`config.mk`:
```
export PLATFORM = ihp-sg13g2
export DESIGN_NAME = bram_sort_ctrl
export DESIGN_NICKNAME = d
export VERILOG_FILES = /design/src/rtl/bram_sort_pkg.sv /design/src/rtl/bram_sort_ctrl.sv
export SDC_FILE = /design/constraint.sdc
export NUM_CORES = 1
export LEC_CHECK = 0
export BUFFER_PORTS_ARGS = -buffer_cell sg13g2_buf_2
export CAP_MARGIN = 20
export CORE_UTILIZATION = 52
export DETAILED_ROUTE_END_ITERATION = 10
export PLACE_DENSITY = 0.82
export SYNTH_ARGS = -nofsm -noshare
export SYNTH_HDL_FRONTEND = slang
export SYNTH_SLANG_ARGS = --single-unit
```
`constraint.sdc`:
```
create_clock -name clk -period 1 [get_ports clk]
set_input_delay 0.05 -clock clk [delete_from_list [all_inputs] [get_ports clk]]
set_output_delay 0.05 -clock clk [all_outputs]
set_load 0.01 [all_outputs]
```
`src/rtl/bram_sort_pkg.sv`:
```
// bram_sort_pkg: shared state encoding and default geometry for the in-place BRAM bubble sorter.
package bram_sort_pkg;
    localparam int STATE_W        = 3;
    localparam int DEF_ADDR_WIDTH = 3;
    localparam int DEF_DATA_WIDTH = 4;

    typedef enum logic [STATE_W-1:0] {
        IDLE, RD_A, RD_B, CMP, WR_A, WR_B, NEXT, DONE
    } state_t;
endpackage

```
`src/rtl/bram_sort_ctrl.sv`:
```
// bram_sort_ctrl: in-place ascending bubble sort over a single-port, 1-cycle-latency memory.
// Define BRAM_SORT_EARLY_EXIT_EN to stop after the first pass that performs no swap.
module bram_sort_ctrl
    import bram_sort_pkg::*;
#(
    parameter int ADDR_WIDTH = DEF_ADDR_WIDTH,
    parameter int DATA_WIDTH = DEF_DATA_WIDTH
) (
    input  logic                    clk,
    input  logic                    rst_n,
    input  logic                    start,
    output logic                    mem_we,
    output logic [ADDR_WIDTH-1:0]   mem_addr,
    output logic [DATA_WIDTH-1:0]   mem_di,
    input  logic [DATA_WIDTH-1:0]   mem_do,
    output logic                    busy,
    output logic                    done,
    output logic [2*ADDR_WIDTH-1:0] swap_cnt
);
    localparam int CW = 2 * ADDR_WIDTH;

    state_t                state_q, state_d;
    logic [ADDR_WIDTH-1:0] i_q, i_d, last_q, last_d;
    logic [DATA_WIDTH-1:0] a_q, a_d, b_q, b_d;
    logic                  swapped_q, swapped_d;
    logic [CW-1:0]         swap_cnt_q, swap_cnt_d;
    logic                  early_exit;

`ifdef BRAM_SORT_EARLY_EXIT_EN
    assign early_exit = !swapped_q;
`else
    assign early_exit = 1'b0;
`endif

    assign swap_cnt = swap_cnt_q;

    always_ff @(posedge clk or negedge rst_n) begin
        if (!rst_n) begin
            state_q    <= IDLE;
            i_q        <= '0;
            last_q     <= '0;
            a_q        <= '0;
            b_q        <= '0;
            swapped_q  <= 1'b0;
            swap_cnt_q <= '0;
        end else begin
            state_q    <= state_d;
            i_q        <= i_d;
            last_q     <= last_d;
            a_q        <= a_d;
            b_q        <= b_d;
            swapped_q  <= swapped_d;
            swap_cnt_q <= swap_cnt_d;
        end
    end

    always_comb begin
        state_d    = state_q;
        i_d        = i_q;
        last_d     = last_q;
        a_d        = a_q;
        b_d        = b_q;
        swapped_d  = swapped_q;
        swap_cnt_d = swap_cnt_q;
        mem_we     = 1'b0;
        mem_addr   = i_q;
        mem_di     = '0;
        busy       = 1'b1;
        done       = 1'b0;
        case (state_q)
            IDLE: begin
                busy     = 1'b0;
                mem_addr = '0;
                if (start) begin
                    i_d        = '0;
                    last_d     = '1;
                    swapped_d  = 1'b0;
                    swap_cnt_d = '0;
                    state_d    = RD_A;
                end
            end
            RD_A: state_d = RD_B;
            RD_B: begin
                mem_addr = i_q + ADDR_WIDTH'(1);
                a_d      = mem_do;
                state_d  = CMP;
            end
            // b arrives this cycle, so compare against the live read data
            CMP: begin
                b_d     = mem_do;
                state_d = (a_q > mem_do) ? WR_A : NEXT;
            end
            WR_A: begin
                mem_we  = 1'b1;
                mem_di  = b_q;
                state_d = WR_B;
            end
            WR_B: begin
                mem_we     = 1'b1;
                mem_addr   = i_q + ADDR_WIDTH'(1);
                mem_di     = a_q;
                swapped_d  = 1'b1;
                swap_cnt_d = swap_cnt_q + CW'(1);
                state_d    = NEXT;
            end
            NEXT: begin
                if (i_q < last_q - ADDR_WIDTH'(1)) begin
                    i_d     = i_q + ADDR_WIDTH'(1);
                    state_d = RD_A;
                end else if (last_q == ADDR_WIDTH'(1) || early_exit) begin
                    state_d = DONE;
                end else begin
                    last_d    = last_q - ADDR_WIDTH'(1);
                    i_d       = '0;
                    swapped_d = 1'b0;
                    state_d   = RD_A;
                end
            end
            DONE: begin
                busy     = 1'b0;
                done     = 1'b1;
                mem_addr = '0;
                state_d  = IDLE;
            end
            default: state_d = IDLE;
        endcase
    end
endmodule

```
# Word-level counts from Yosys, hierarchy flattened
# Cells that the tools add are included.
[word_totals]
out_inout_bits = 16
word_cells = 52
regBits = 23
[classes]
eq_ne = 12
add_sub_neg = 3
n_reduce_logical = 9
muxes = 20
n_lt_le_gt_ge = 2
[op_table]
columns = ["cell", "count"]
rows = [
  ["3-bit two-way mux", 9],
  ["3-bit one-hot mux with 8 select lines", 1],
  ["3-bit one-hot mux with 2 select lines", 3],
  ["3-bit equality test, second input constant", 4],
  ["6-bit one-hot mux with 2 select lines", 1],
  ["4-bit one-hot mux with 2 select lines", 1],
  ["6-bit by 1-bit adder with 6-bit output, second input constant", 1],
  ["3-bit by 1-bit equality test with 1-bit output, second input constant", 2],
  ["3-bit by 2-bit equality test with 1-bit output, second input constant", 2],
  ["6-bit two-way mux", 1],
  ["2-bit inequality test, second input constant", 3],
  ["2-bit OR reduction", 3],
  ["4-bit greater-than comparator", 1],
  ["4-bit AND reduction", 1],
  ["2-bit nonzero test", 2],
  ["3-bit by 1-bit adder with 3-bit output, second input constant", 1],
  ["3-bit logical NOT", 1],
  ["3-bit < comparator", 1],
  ["1-bit two-way mux", 3],
  ["3-bit inequality test, second input constant", 1],
  ["3-bit AND reduction", 1],
  ["3-bit by 1-bit subtractor with 3-bit output, second input constant", 1],
  ["2-bit two-way mux", 1],
  ["2-bit AND reduction", 1],
]

# Depth between registers and ports, before layout
# Gate-level depths: netlist of run 1.
[logic_depth]
word_depth = 4
mapped_depth = 7
depth_no_buf = 7

# Least setup slack after synthesis of run 1
# Ideal clock, no wire load.
[synth_path]
kind = "register to register"
startpoint = "register i_q[2]"
endpoint = "register last_q[2]"
slack_ps = 19
setup_time_ps = 123
arrival_time_ps = 857
stages_incl_launch_ff = 7
t_required_ps = 877
cell_sequence = "dfrbpq_1 buf_16 nand3_1 and3_1 a22oi_1 and4_1 a21oi_1"
[synth_via]
elab_chain_cells = 3
[synth_rtl]
columns = ["element", "line", "source"]
rows = [
  ["start, declared", "bram_sort_ctrl.sv:23", "logic [ADDR_WIDTH-1:0] i_q, i_d, last_q, last_d;"],
  ["start signal, assigned", "bram_sort_ctrl.sv:48", "i_q <= i_d;"],
  ["3-bit < comparator", "bram_sort_ctrl.sv:107", "if (i_q < last_q - ADDR_WIDTH'(1)) begin"],
  ["2-bit inequality test (no source line)", "-", ""],
  ["4-bit AND reduction (no source line)", "-", ""],
  ["end signal, assigned", "bram_sort_ctrl.sv:49", "last_q <= last_d;"],
  ["end, declared", "bram_sort_ctrl.sv:23", ""],
]
# Every way passes these cells.
# A chain may end at the register's enable or synchronous reset.

# Worst setup path in the final report of run 1
[layout_path]
startpoint = "register state_q[1]"
endpoint = "output port mem_addr[1]"
[layout_via]
elab_chain_cells = 3
elab_cells_between_ends = 7
[layout_rtl]
columns = ["element", "line", "source"]
rows = [
  ["start, declared", "bram_sort_ctrl.sv:22", "state_t state_q, state_d;"],
  ["start signal, assigned", "bram_sort_ctrl.sv:47", "state_q <= state_d;"],
  ["3-bit equality test (tied with other cells)", "bram_sort_ctrl.sv:70", "case (state_q)"],
  ["2-bit OR reduction (no source line)", "-", ""],
  ["3-bit one-hot mux with 2 select lines (*)", "bram_sort_ctrl.sv:70", ""],
  ["end, declared", "bram_sort_ctrl.sv:13", "output logic [ADDR_WIDTH-1:0] mem_addr,"],
]
# Mark *: on every way between the ends. The rest lies on a longest branch, timed or not.

==> results of run 1 <==
[layout by cell type (no fill, tap or decap), types with 7 or more instances in the layout]
| cell | n |
|---|---|
| sg13g2_o21ai_1 | 21 |
| sg13g2_a22oi_1 | 8 |
| sg13g2_buf_8 | 8 |
| sg13g2_a21oi_1 | 11 |
| sg13g2_mux2_1 | 7 |
| sg13g2_inv_1 | 8 |
| sg13g2_nor2_1 | 15 |
| sg13g2_nand2_1 | 19 |
| sg13g2_nand2b_1 | 13 |
| sg13g2_dfrbpq_1 | 16 |
| sg13g2_buf_1 | 28 |
| sg13g2_buf_2 | 35 |
| sg13g2_dfrbpq_2 | 7 |
[power by group]
group          internal [mW]  switching (mW)
Combinational           1.21            1.08
Clock                  0.188           0.207
Sequential              1.75           0.248
Total                   3.15            1.54
[logic make-up (layout without fill, tap and decap cells)]
group,Yosys count,after routing
AND/OR/NAND/NOR,84,84
multiplexers,7,7
XOR/XNOR,3,3
AO/OA/AOI/OAI,47,47
buffers and inverters,19,88
flip-flops,23,23
[worst max-delay path: stages (launching register included)]
cell and delay, ns:
sg13g2_dfrbpq_2 0.21, sg13g2_inv_2 0.09, sg13g2_buf_2 0.11, sg13g2_nand2_2 0.07
sg13g2_o21ai_1 0.09, sg13g2_a22oi_1 0.08, sg13g2_o21ai_1 0.06, sg13g2_buf_2 0.12
[what timing repair did]
item,in CTS,in global routing
pin swaps,8,14
gates resized for setup,20,34
setup buffers,7,19
cloned,0,0
setup endpoints to repair,14,20
hold endpoints to repair,0,0
[how the worst max path moves through the flow]
stage / start / to / slack, ns / depth (start not counted)
2_1_floorplan: i_q[2] / last_q[2] / 0.02 / 6
3_3_place_gp: i_q[2] / last_q[2] / 0.03 / 5
3_5_place_dp: i_q[2] / last_q[2] / -0.02 / 5
4_1_cts: i_q[0] / i_q[1] / -0.04 / 7
5_1_grt: i_q[0] / last_q[1] / -0.15 / 8
6_report: state_q[1] / mem_addr[1] / -0.07 / 7
[registers in the layout (all words and copies together) (netlist names)]
name,cells
a_q,4
state_q,3
i_q,3
last_q,3
b_q,4
swap_cnt,6
[metrics by stage]
| stage | cells | power, mW | cell area (µm²) | hold slack [ns] |
|---|---|---|---|---|
| global placement | 221 | 3.49 | 2930 | 0.250 |
| detailed placement | 221 | 3.58 | 2930 | 0.261 |
| finish | 252 | 4.69 | 3460 | 0.0615 |
| global route | 252 | 4.97 | 3460 | 0.0528 |
| floorplan | 183 | 3.17 | 2710 | 0.147 |
| CTS | 234 | 4.20 | 3150 | 0.0557 |
[final cells by class]
| class | count | area [µm²] |
|---|---|---|
| timing repair buffer | 73 | 769 |
| clock inverter | 1 | 5.44 |
| fill | 235 | 1410 |
| sequential | 23 | 1140 |
| clock buffer | 5 | 72.6 |
| inverter | 9 | 56.2 |
| multi-input combinational | 141 | 1420 |
[routing by layer]
layer   vias up  routed length (µm)  part of all wire  track usage
Metal1      785                   -                 -            -
Metal5        -                   0                 0            0
Metal2      680                3100              0.52        0.177
Metal3       92                2400              0.40       0.0980
Metal4        0                 435             0.073            0
==> impl_results.md, run 1 <==
- Number of instances in the synthesized netlist: 183
- Max IR drop VDD: 13600 µV
- Root buffer cell: sg13g2_buf_4
- Nature of the critical path endpoint: output port
- Final number of max-transition violations: 0
- Share of synthesized area spent on multiplexers: 0.0469
- Reg2reg setup slack: -0.07 ns
- Share of the synthesized netlist area taken by xor and xnor gates: 0.0161
- Synth unique cells: 31
- Unrepaired setup endpoints after global routing: true
- Area delta synth->final: 27.6%
- CTS clock-pin slew for the worst setup and hold paths: around 0.04 ns
- Post-synthesis cell area: approximately 2700 µm²
- Pin count of the biggest net entering global routing: 9
- Fraction of final layout cells with drive strength greater than 1: 0.298
- IO Port Bufs: 22
- Number of remaining DRC errors: 0
- Flip-flop and latch count after synthesis: 23
- Crit path time final: between 1 and 1.5 ns
- Via count of the first global-routing pass: 1438
- Least-Margin Pin Slew: 0.195 ns
- Number of buffers created by CTS: 5
- Clock tree from TritonCTS: built
- Drt initial violations: roughly 120
- Fraction of synthesized cell area taken by the top area cell type: 0.416
- Total of hold buffers inserted after clock tree synthesis: 0
- Gp weighted congestion: 0.479
- Maximum fanout along the worst path: 6
- Buffers from clock root to sink, at most: 2
- Warnings from Yosys: 1
- Final Setup Violations: 8
- Number of levels the H-tree was split into: 2
- Row Count: 18
- Commonest cells post-synth: 23 x sg13g2_dfrbpq_1, 23 x sg13g2_nand2_1, 21 x sg13g2_o21ai_1
- Number of clock sinks: 23
- Max capacitance violation total: 0
- Final TNS setup: -0.344 ns
- Hold Path Sink: b_q[1]
- Nets in the synthesized netlist: 190
- Hold Path Depth: 2
- Final wirelength: a little under 6 mm
- Via count: 1557
- Library cell with the largest summed area after synthesis: sg13g2_dfrbpq_1
- Seq/Total Area, Yosys: 0.416
- Required time of the worst setup path: between 0.9 and 1 ns
- I/O pin count: 23
- Global route total overflow: 0
- DR vias/cell: 6.18
- Smallest setup slack after layout: -0.0725 ns
- Relative max-transition margin: 0.922
- Mean Syn Cell Area: 14.8 µm²
- Routed length per placed instance: 23.5 µm
- Worst hold start: mem_do[1]
- Antenna cell count: 0
- Hold/Removal Path Class: in2reg
- Areal power density over the cells: 1360 nW/µm²
- Starting density of the core: 0.557
- First-pass detailed-route iteration total: 4
- Peak clock frequency supported by timing: 932 MHz
- Skew final: 0.00792 ns
- Kind of launch point of the worst setup path: register
- Violations in the final reports: setup timing
- R2R Path Start: i_q[0]
- Number of antenna violations at the first check in global routing: 0
- Sum of net half-perimeters after detailed placement: roughly 4 mm
- Compound-gate portion of the synthesized area: 0.167
- Main area contributors after synthesis: sg13g2_dfrbpq_1 42%, sg13g2_o21ai_1 7.0%, sg13g2_nand2_1 6.2%
- Register-to-Register Path Depth: 7
- Source-to-sink clock delay at the later pin of the worst-skew pair: 0.19 ns
- Simple-gate share of the synthesized area: 0.270
- Final nets: between 200 and 300
- Hold Violations, Final: 0
- Static leakage: 113 nW
- Main combinational cell family by area after synthesis: simple AND/OR/NAND/NOR gates
- Area of the die: 11500 µm²
- Post-route clock period utilization: 1.07
- Tap cell instance count: 0
- Total Routing Usage GR: 0.0663
- Number of nets with antenna violations after routing: 0
- Area of the core: approximately 4900 µm²
- Final core utilization: 0.711
- Max-fanout violation count: 0
- Start-to-end type of the worst setup path: reg2out
- Outcome: finished with violations
- Data arrival, critical path: just over 1 ns
- Setup Slack @ Placement: -0.0245 ns
- Die W: 107 µm
- Die Y: 107 µm
- Reg-to-reg critical path endpoint: i_q[0]
- Predominant post-synthesis flop cell: sg13g2_dfrbpq_1
- Wire length of the first global-routing pass: 8.53 mm
Note: power is estimated with default switching activity, not from simulation.
==> run 2: changes to the inputs <==
--- a/config.mk
+++ b/config.mk
@@ -10,6 +10,7 @@
 export CORE_UTILIZATION = 52
 export DETAILED_ROUTE_END_ITERATION = 10
 export PLACE_DENSITY = 0.82
+export RECOVER_POWER = 100
 export SYNTH_ARGS = -nofsm -noshare
 export SYNTH_HDL_FRONTEND = slang
 export SYNTH_SLANG_ARGS = --single-unit
==> impl_results.md, run 2 (synthesis gave the netlist of run 1 again) <==
- Outcome: finished with violations
- Violations in the final reports: setup timing
- Start-to-end type of the worst setup path: reg2out
- Die Y: 107 µm
- Number of antenna violations at the first check in global routing: 0
- First-pass detailed-route iteration total: 4
- Detailed-routed wire length on Metal3: 2.42 mm
- Peak clock frequency supported by timing: 928 MHz
- Die W: 107 µm
- Max-fanout violation count: 0
- Maximum fanout along the worst path: 6
- Crit path time final: 1.08 ns
- Hold_ws: ~0.061 ns
- Final Setup Violations: 11
- Starting density of the core: 0.557
- Net switching fraction of the power: 0.330
- Final core utilization: 0.708
- Switching pwr: 1.54 mW
- Tap cell instance count: 0
- Nature of the critical path endpoint: output port
- Kind of launch point of the worst setup path: register
- CTS clock-pin slew for the worst setup and hold paths: about 0.05 ns
- Max capacitance violation total: 0
- Flip-flop count of the largest register after layout: 6
- IO Port Bufs: 22
- Area delta synth->final: 27.0%
- Source-to-sink clock delay at the later pin of the worst-skew pair: 0.19 ns
- Logic pwr share: 0.489
- Number of nets with antenna violations after routing: 0
- Row Count: 18
- Overall power of the completed layout: 4.68 mW
- Clock network fraction of total power: 0.084
- Least-Margin Pin Slew: 0.197 ns
- Sum of routed wire segments on Metal2: 3.17 mm
- Root buffer cell: sg13g2_buf_4
- Fraction of final layout cells with drive strength greater than 1: 0.266
- Routed length per placed instance: 23.7 µm
- Global route total overflow: 0
- Final nets: 260
- Total Routing Usage GR: 0.0663
- Routed Metal4 length: roughly 370 µm
- Buffers from clock root to sink, at most: 2
- Number of levels the H-tree was split into: 2
- Placement Cell Area: 2930 µm²
- Drt initial violations: 118
- Most common cell after layout, fill and taps aside: sg13g2_buf_1
- Post-route clock period utilization: 1.08
- Final cell count without fillers: 252
- Hold/Removal Path Class: in2reg
- Via count of the first global-routing pass: 1438
- Pin count of the biggest net entering global routing: 9
- Top sig layer: Metal4
- Gp weighted congestion: 0.479
- Skew final: 0.00682 ns
- Internal power component: between 3 and 4 mW
- Antenna cell count: 0
- Non-Filler Cell Area, Final: 3440 µm²
- Static leakage: roughly 110 nW
- Wire length of the first global-routing pass: approximately 8.5 mm
- Max IR drop VDD: 13500 µV
- Area of the die: 11500 µm²
- Data arrival, critical path: about 1.0 ns
- Number of buffers created by CTS: 5
- Fill cell count: 240
- Sum of net half-perimeters after detailed placement: 3.94 mm
- Final wirelength: 5.96 mm
- Dpl cells: 221
- Unrepaired setup endpoints after global routing: true
- Setup Slack @ Placement: -0.0245 ns
- Required time of the worst setup path: 0.95 ns
- I/O pin count: 23
- Clock tree from TritonCTS: built
- Via count: 1564
- Areal power density over the cells: between 1000 and 1500 nW/µm²
- Number of remaining DRC errors: 0
- Smallest setup slack after layout: -0.0772 ns
- Number of clock sinks: 23
- Area of the core: 4870 µm²
- Total of hold buffers inserted after clock tree synthesis: 0
- Final number of max-transition violations: 0
- DR vias/cell: 6.21
- Relative max-transition margin: 0.921
- Sequential Power Share: 0.427
- Commonest non-fill, non-tap cells in the layout: 36 x sg13g2_buf_1, 27 x sg13g2_buf_2, 21 x sg13g2_o21ai_1, 19 x sg13g2_nand2_1, 16 x sg13g2_dfrbpq_1
- Hold Violations, Final: 0
- Final TNS setup: -0.405 ns
## run 2: path summary, 6_finish.rpt
path,depth (start not counted),startpoint,slack [ns],endpoint
worst max-delay path,7,state_q[1],-0.08,mem_addr[1]
worst min-delay path,2,mem_do[1],0.06,b_q[1]
worst max register to register,7,i_q[0],-0.07,i_q[0]
worst min register to register,1,swap_cnt[5],0.30,swap_cnt[5]
max in group asynchronous,2,rst_n,0.55,i_q[0]
min in group asynchronous,1,rst_n,0.19,b_q[2]
## run 2: layout make-up
| cell class | count | area (µm²) | area share |
|---|---|---|---|
| clock buffers | 5 | 72.6 | 0.0211 |
| clock inverters | 1 | 5.44 | 0.00158 |
| inverters | 9 | 56.2 | 0.0163 |
| multi-input cells | 141 | 1420 | 0.411 |
| flip-flops and latches | 23 | 1140 | 0.331 |
| repair buffers | 73 | 755 | 0.219 |
## run 2: power by group through the flow
stage / clock network, mW / logic, mW / registers, mW
finish: 0.394 / 2.29 / 2.00
global route: 0.442 / 2.48 / 2.03
CTS: 0.404 / 1.82 / 1.97
detailed placement: 0 / 1.60 / 1.98
global placement: 0 / 1.54 / 1.95
floorplan: 0 / 1.26 / 1.91
## run 2: timing repair
action,in CTS,in global routing
pin swaps,8,14
setup buffers,7,19
endpoints found under the setup margin,14,20
gates resized for setup,20,34
## run 2: worst max-delay path, cell delays in order (launching register included)
cell and delay [ns]:
sg13g2_dfrbpq_2 0.21, sg13g2_inv_2 0.09, sg13g2_buf_2 0.11, sg13g2_nand2_2 0.08, sg13g2_o21ai_1 0.09, sg13g2_a22oi_1 0.08
sg13g2_o21ai_1 0.06, sg13g2_buf_2 0.12
## run 2: routing by layer
layer | global-route usage | up-vias
Metal1 | - | 786
Metal2 | 0.177 | 699
Metal3 | 0.0980 | 79
Metal4 | 0 | 0
Metal5 | 0 | -
==> run 3: changes to the inputs <==
--- a/config.mk
+++ b/config.mk
@@ -7,9 +7,10 @@
 export LEC_CHECK = 0
 export BUFFER_PORTS_ARGS = -buffer_cell sg13g2_buf_2
 export CAP_MARGIN = 20
+export CORE_MARGIN = 20
 export CORE_UTILIZATION = 52
 export DETAILED_ROUTE_END_ITERATION = 10
-export PLACE_DENSITY = 0.82
+export PLACE_DENSITY = 0.86
 export RECOVER_POWER = 100
 export SYNTH_ARGS = -nofsm -noshare
 export SYNTH_HDL_FRONTEND = slang
==> impl_results.md, run 3 (synthesis gave the netlist of run 1 again) <==
- Max capacitance violation total: 0
- Detailed-routed wire length on Metal3: 2.19 mm
- Routed length per placed instance: ~21 µm
- Area of the die: 12600 µm²
- Number of antenna violations at the first check in global routing: 0
- Number of remaining DRC errors: 0
- Antenna cell count: 0
- Outcome: finished with violations
- Area of the core: between 4000 and 5000 µm²
- Data arrival, critical path: 1.00 ns
- Final Setup Violations: 7
- Number of nets with antenna violations after routing: 0
- Sum of net half-perimeters after detailed placement: about 3.7 mm
- CTS clock-pin slew for the worst setup and hold paths: 0.05 ns
- DR vias/cell: 5.88
- Flip-flop count of the largest register after layout: 6
- Hold/Removal Path Class: in2reg
- Peak clock frequency supported by timing: about 950 MHz
- Overall power of the completed layout: 4.21 mW
- I/O pin count: 23
- Total of hold buffers inserted after clock tree synthesis: 0
- Sum of routed wire segments on Metal2: roughly 2.6 mm
- Routed Metal4 length: 236 µm
- IO Port Bufs: 22
- Drt initial violations: 94
- Register-to-Register Path Depth: 7
- Smallest setup slack after layout: -0.0505 ns
- Post-route clock period utilization: 1.05
- Via count: 1406
- Start-to-end type of the worst setup path: reg2out
- Root buffer cell: sg13g2_buf_4
- Buffers from clock root to sink, at most: 2
- Final number of max-transition violations: 0
- Max-fanout violation count: 0
- Area delta synth->final: 17.9%
- Fraction of final layout cells with drive strength greater than 1: 0.209
- Least-Margin Pin Slew: 0.229 ns
- Starting density of the core: 0.553
- Maximum fanout along the worst path: 4
- Required time of the worst setup path: 0.95 ns
- Hold Path Depth: 2
- Final TNS setup: -0.199 ns
- Max IR drop VDD: 36700 µV
- Commonest non-fill, non-tap cells in the layout: 29 x sg13g2_buf_1, 23 x sg13g2_buf_2, 21 x sg13g2_o21ai_1, 20 x sg13g2_nand2_1, 18 x sg13g2_dfrbpq_1
- Master of the slowest instance on the critical path: sg13g2_dfrbpq_2
- Die W: 112 µm
- Pin count of the biggest net entering global routing: 9
- Areal power density over the cells: 1320 nW/µm²
- Most common cell after layout, fill and taps aside: sg13g2_buf_1
- Tap cell instance count: 0
- Hold Violations, Final: 0
- Crit path time final: between 1 and 1.5 ns
- Global route total overflow: 0
- Unrepaired setup endpoints after global routing: true
- Relative max-transition margin: 0.909
- First-pass detailed-route iteration total: 4
- Row Count: 18
- Max stage delay on crit path: 0.21 ns
- Final wirelength: 5.02 mm
- Skew final: 0.00529 ns
- Number of levels the H-tree was split into: 2
- Violations in the final reports: setup timing
- Critical path cell sequence: and2_2 > buf_8 > o21ai_1 > a22oi_1 > nand2b_1 > nand3_1 > buf_2
- Source-to-sink clock delay at the later pin of the worst-skew pair: 0.19 ns
- Number of clock sinks: 23
- Via count of the first global-routing pass: 1383
- Wire length of the first global-routing pass: ~7.7 mm
- Total Routing Usage GR: 0.0549
- Die Y: 112 µm
- Gp weighted congestion: 0.499
- Kind of launch point of the worst setup path: register
- Nature of the critical path endpoint: output port
- Final nets: ~250
- Number of buffers created by CTS: 5
- Clock tree from TritonCTS: built
- Static leakage: 126 nW
## run 3: changes by cell type in the layout (fill, tap and decap cells not counted), moves of 2 or more
cell             before  now
sg13g2_a21oi_2        4    0
sg13g2_nor3_2         3    1
sg13g2_dfrbpq_2       7    5
sg13g2_buf_4          6   10
sg13g2_buf_2         27   23
sg13g2_a21oi_1       11   15
sg13g2_dfrbpq_1      16   18
sg13g2_buf_1         36   29
sg13g2_buf_8          8    3
sg13g2_nor3_1         2    4
## run 3: worst max-delay path, delay by kind of cell, from the launching register on
| kind | cells | cell delay (ns) |
|---|---|---|
| AND/OR/NAND/NOR | 3 | 0.29 |
| flip-flops | 1 | 0.21 |
| buffers and inverters | 2 | 0.17 |
| AO/OA/AOI/OAI | 2 | 0.14 |
## run 3: power by group
group	internal (mW)	switching, mW	total [mW]
Clock	0.187	0.193	0.381
Combinational	0.939	0.935	1.87
Sequential	1.75	0.209	1.96
## run 3: repair_timing
action                                  CTS  global route
pin swaps                                 3             9
endpoints found under the setup margin    9            13
gates resized for setup                  12            12
setup buffers                             5             5
## run 3: final timing paths
path                             startpoint  slack (ns)          end
worst min register to register  swap_cnt[5]        0.31  swap_cnt[5]
min in group asynchronous             rst_n        0.10   state_q[1]
worst min-delay path              mem_do[1]        0.06       b_q[1]
worst max register to register       i_q[0]       -0.04       i_q[2]
worst max-delay path                 i_q[0]       -0.05  mem_addr[2]
max in group asynchronous             rst_n        0.60  swap_cnt[4]
## run 3: cell type report
cell class / count / area [µm²]
repair buffers: 60 / 562
flip-flops and latches: 23 / 1140
inverters: 9 / 50.8
clock buffers: 5 / 72.6
clock inverters: 1 / 5.44
fillers: 251 / 1700
multi-input cells: 141 / 1370
## run 3: stage by stage
stage	worst slack [ns]	utilization	hold slack, ns	std cells	cell area, µm²
global route	-0.137	0.653	0.0439	239	3200
global placement	0.0239	0.605	0.248	223	2960
floorplan	0.0192	-	0.147	183	2710
CTS	-0.0537	0.640	0.0546	234	3140
detailed placement	-0.0175	0.605	0.254	223	2960
finish	-0.0505	0.653	0.0635	239	3200
## run 3: routing by layer
layer	part of all wire	vias to the layer above	track usage
Metal5	0	-	0
Metal1	-	752	-
Metal2	0.52	610	0.137
Metal4	0.047	0	0.00117
Metal3	0.44	44	0.0884
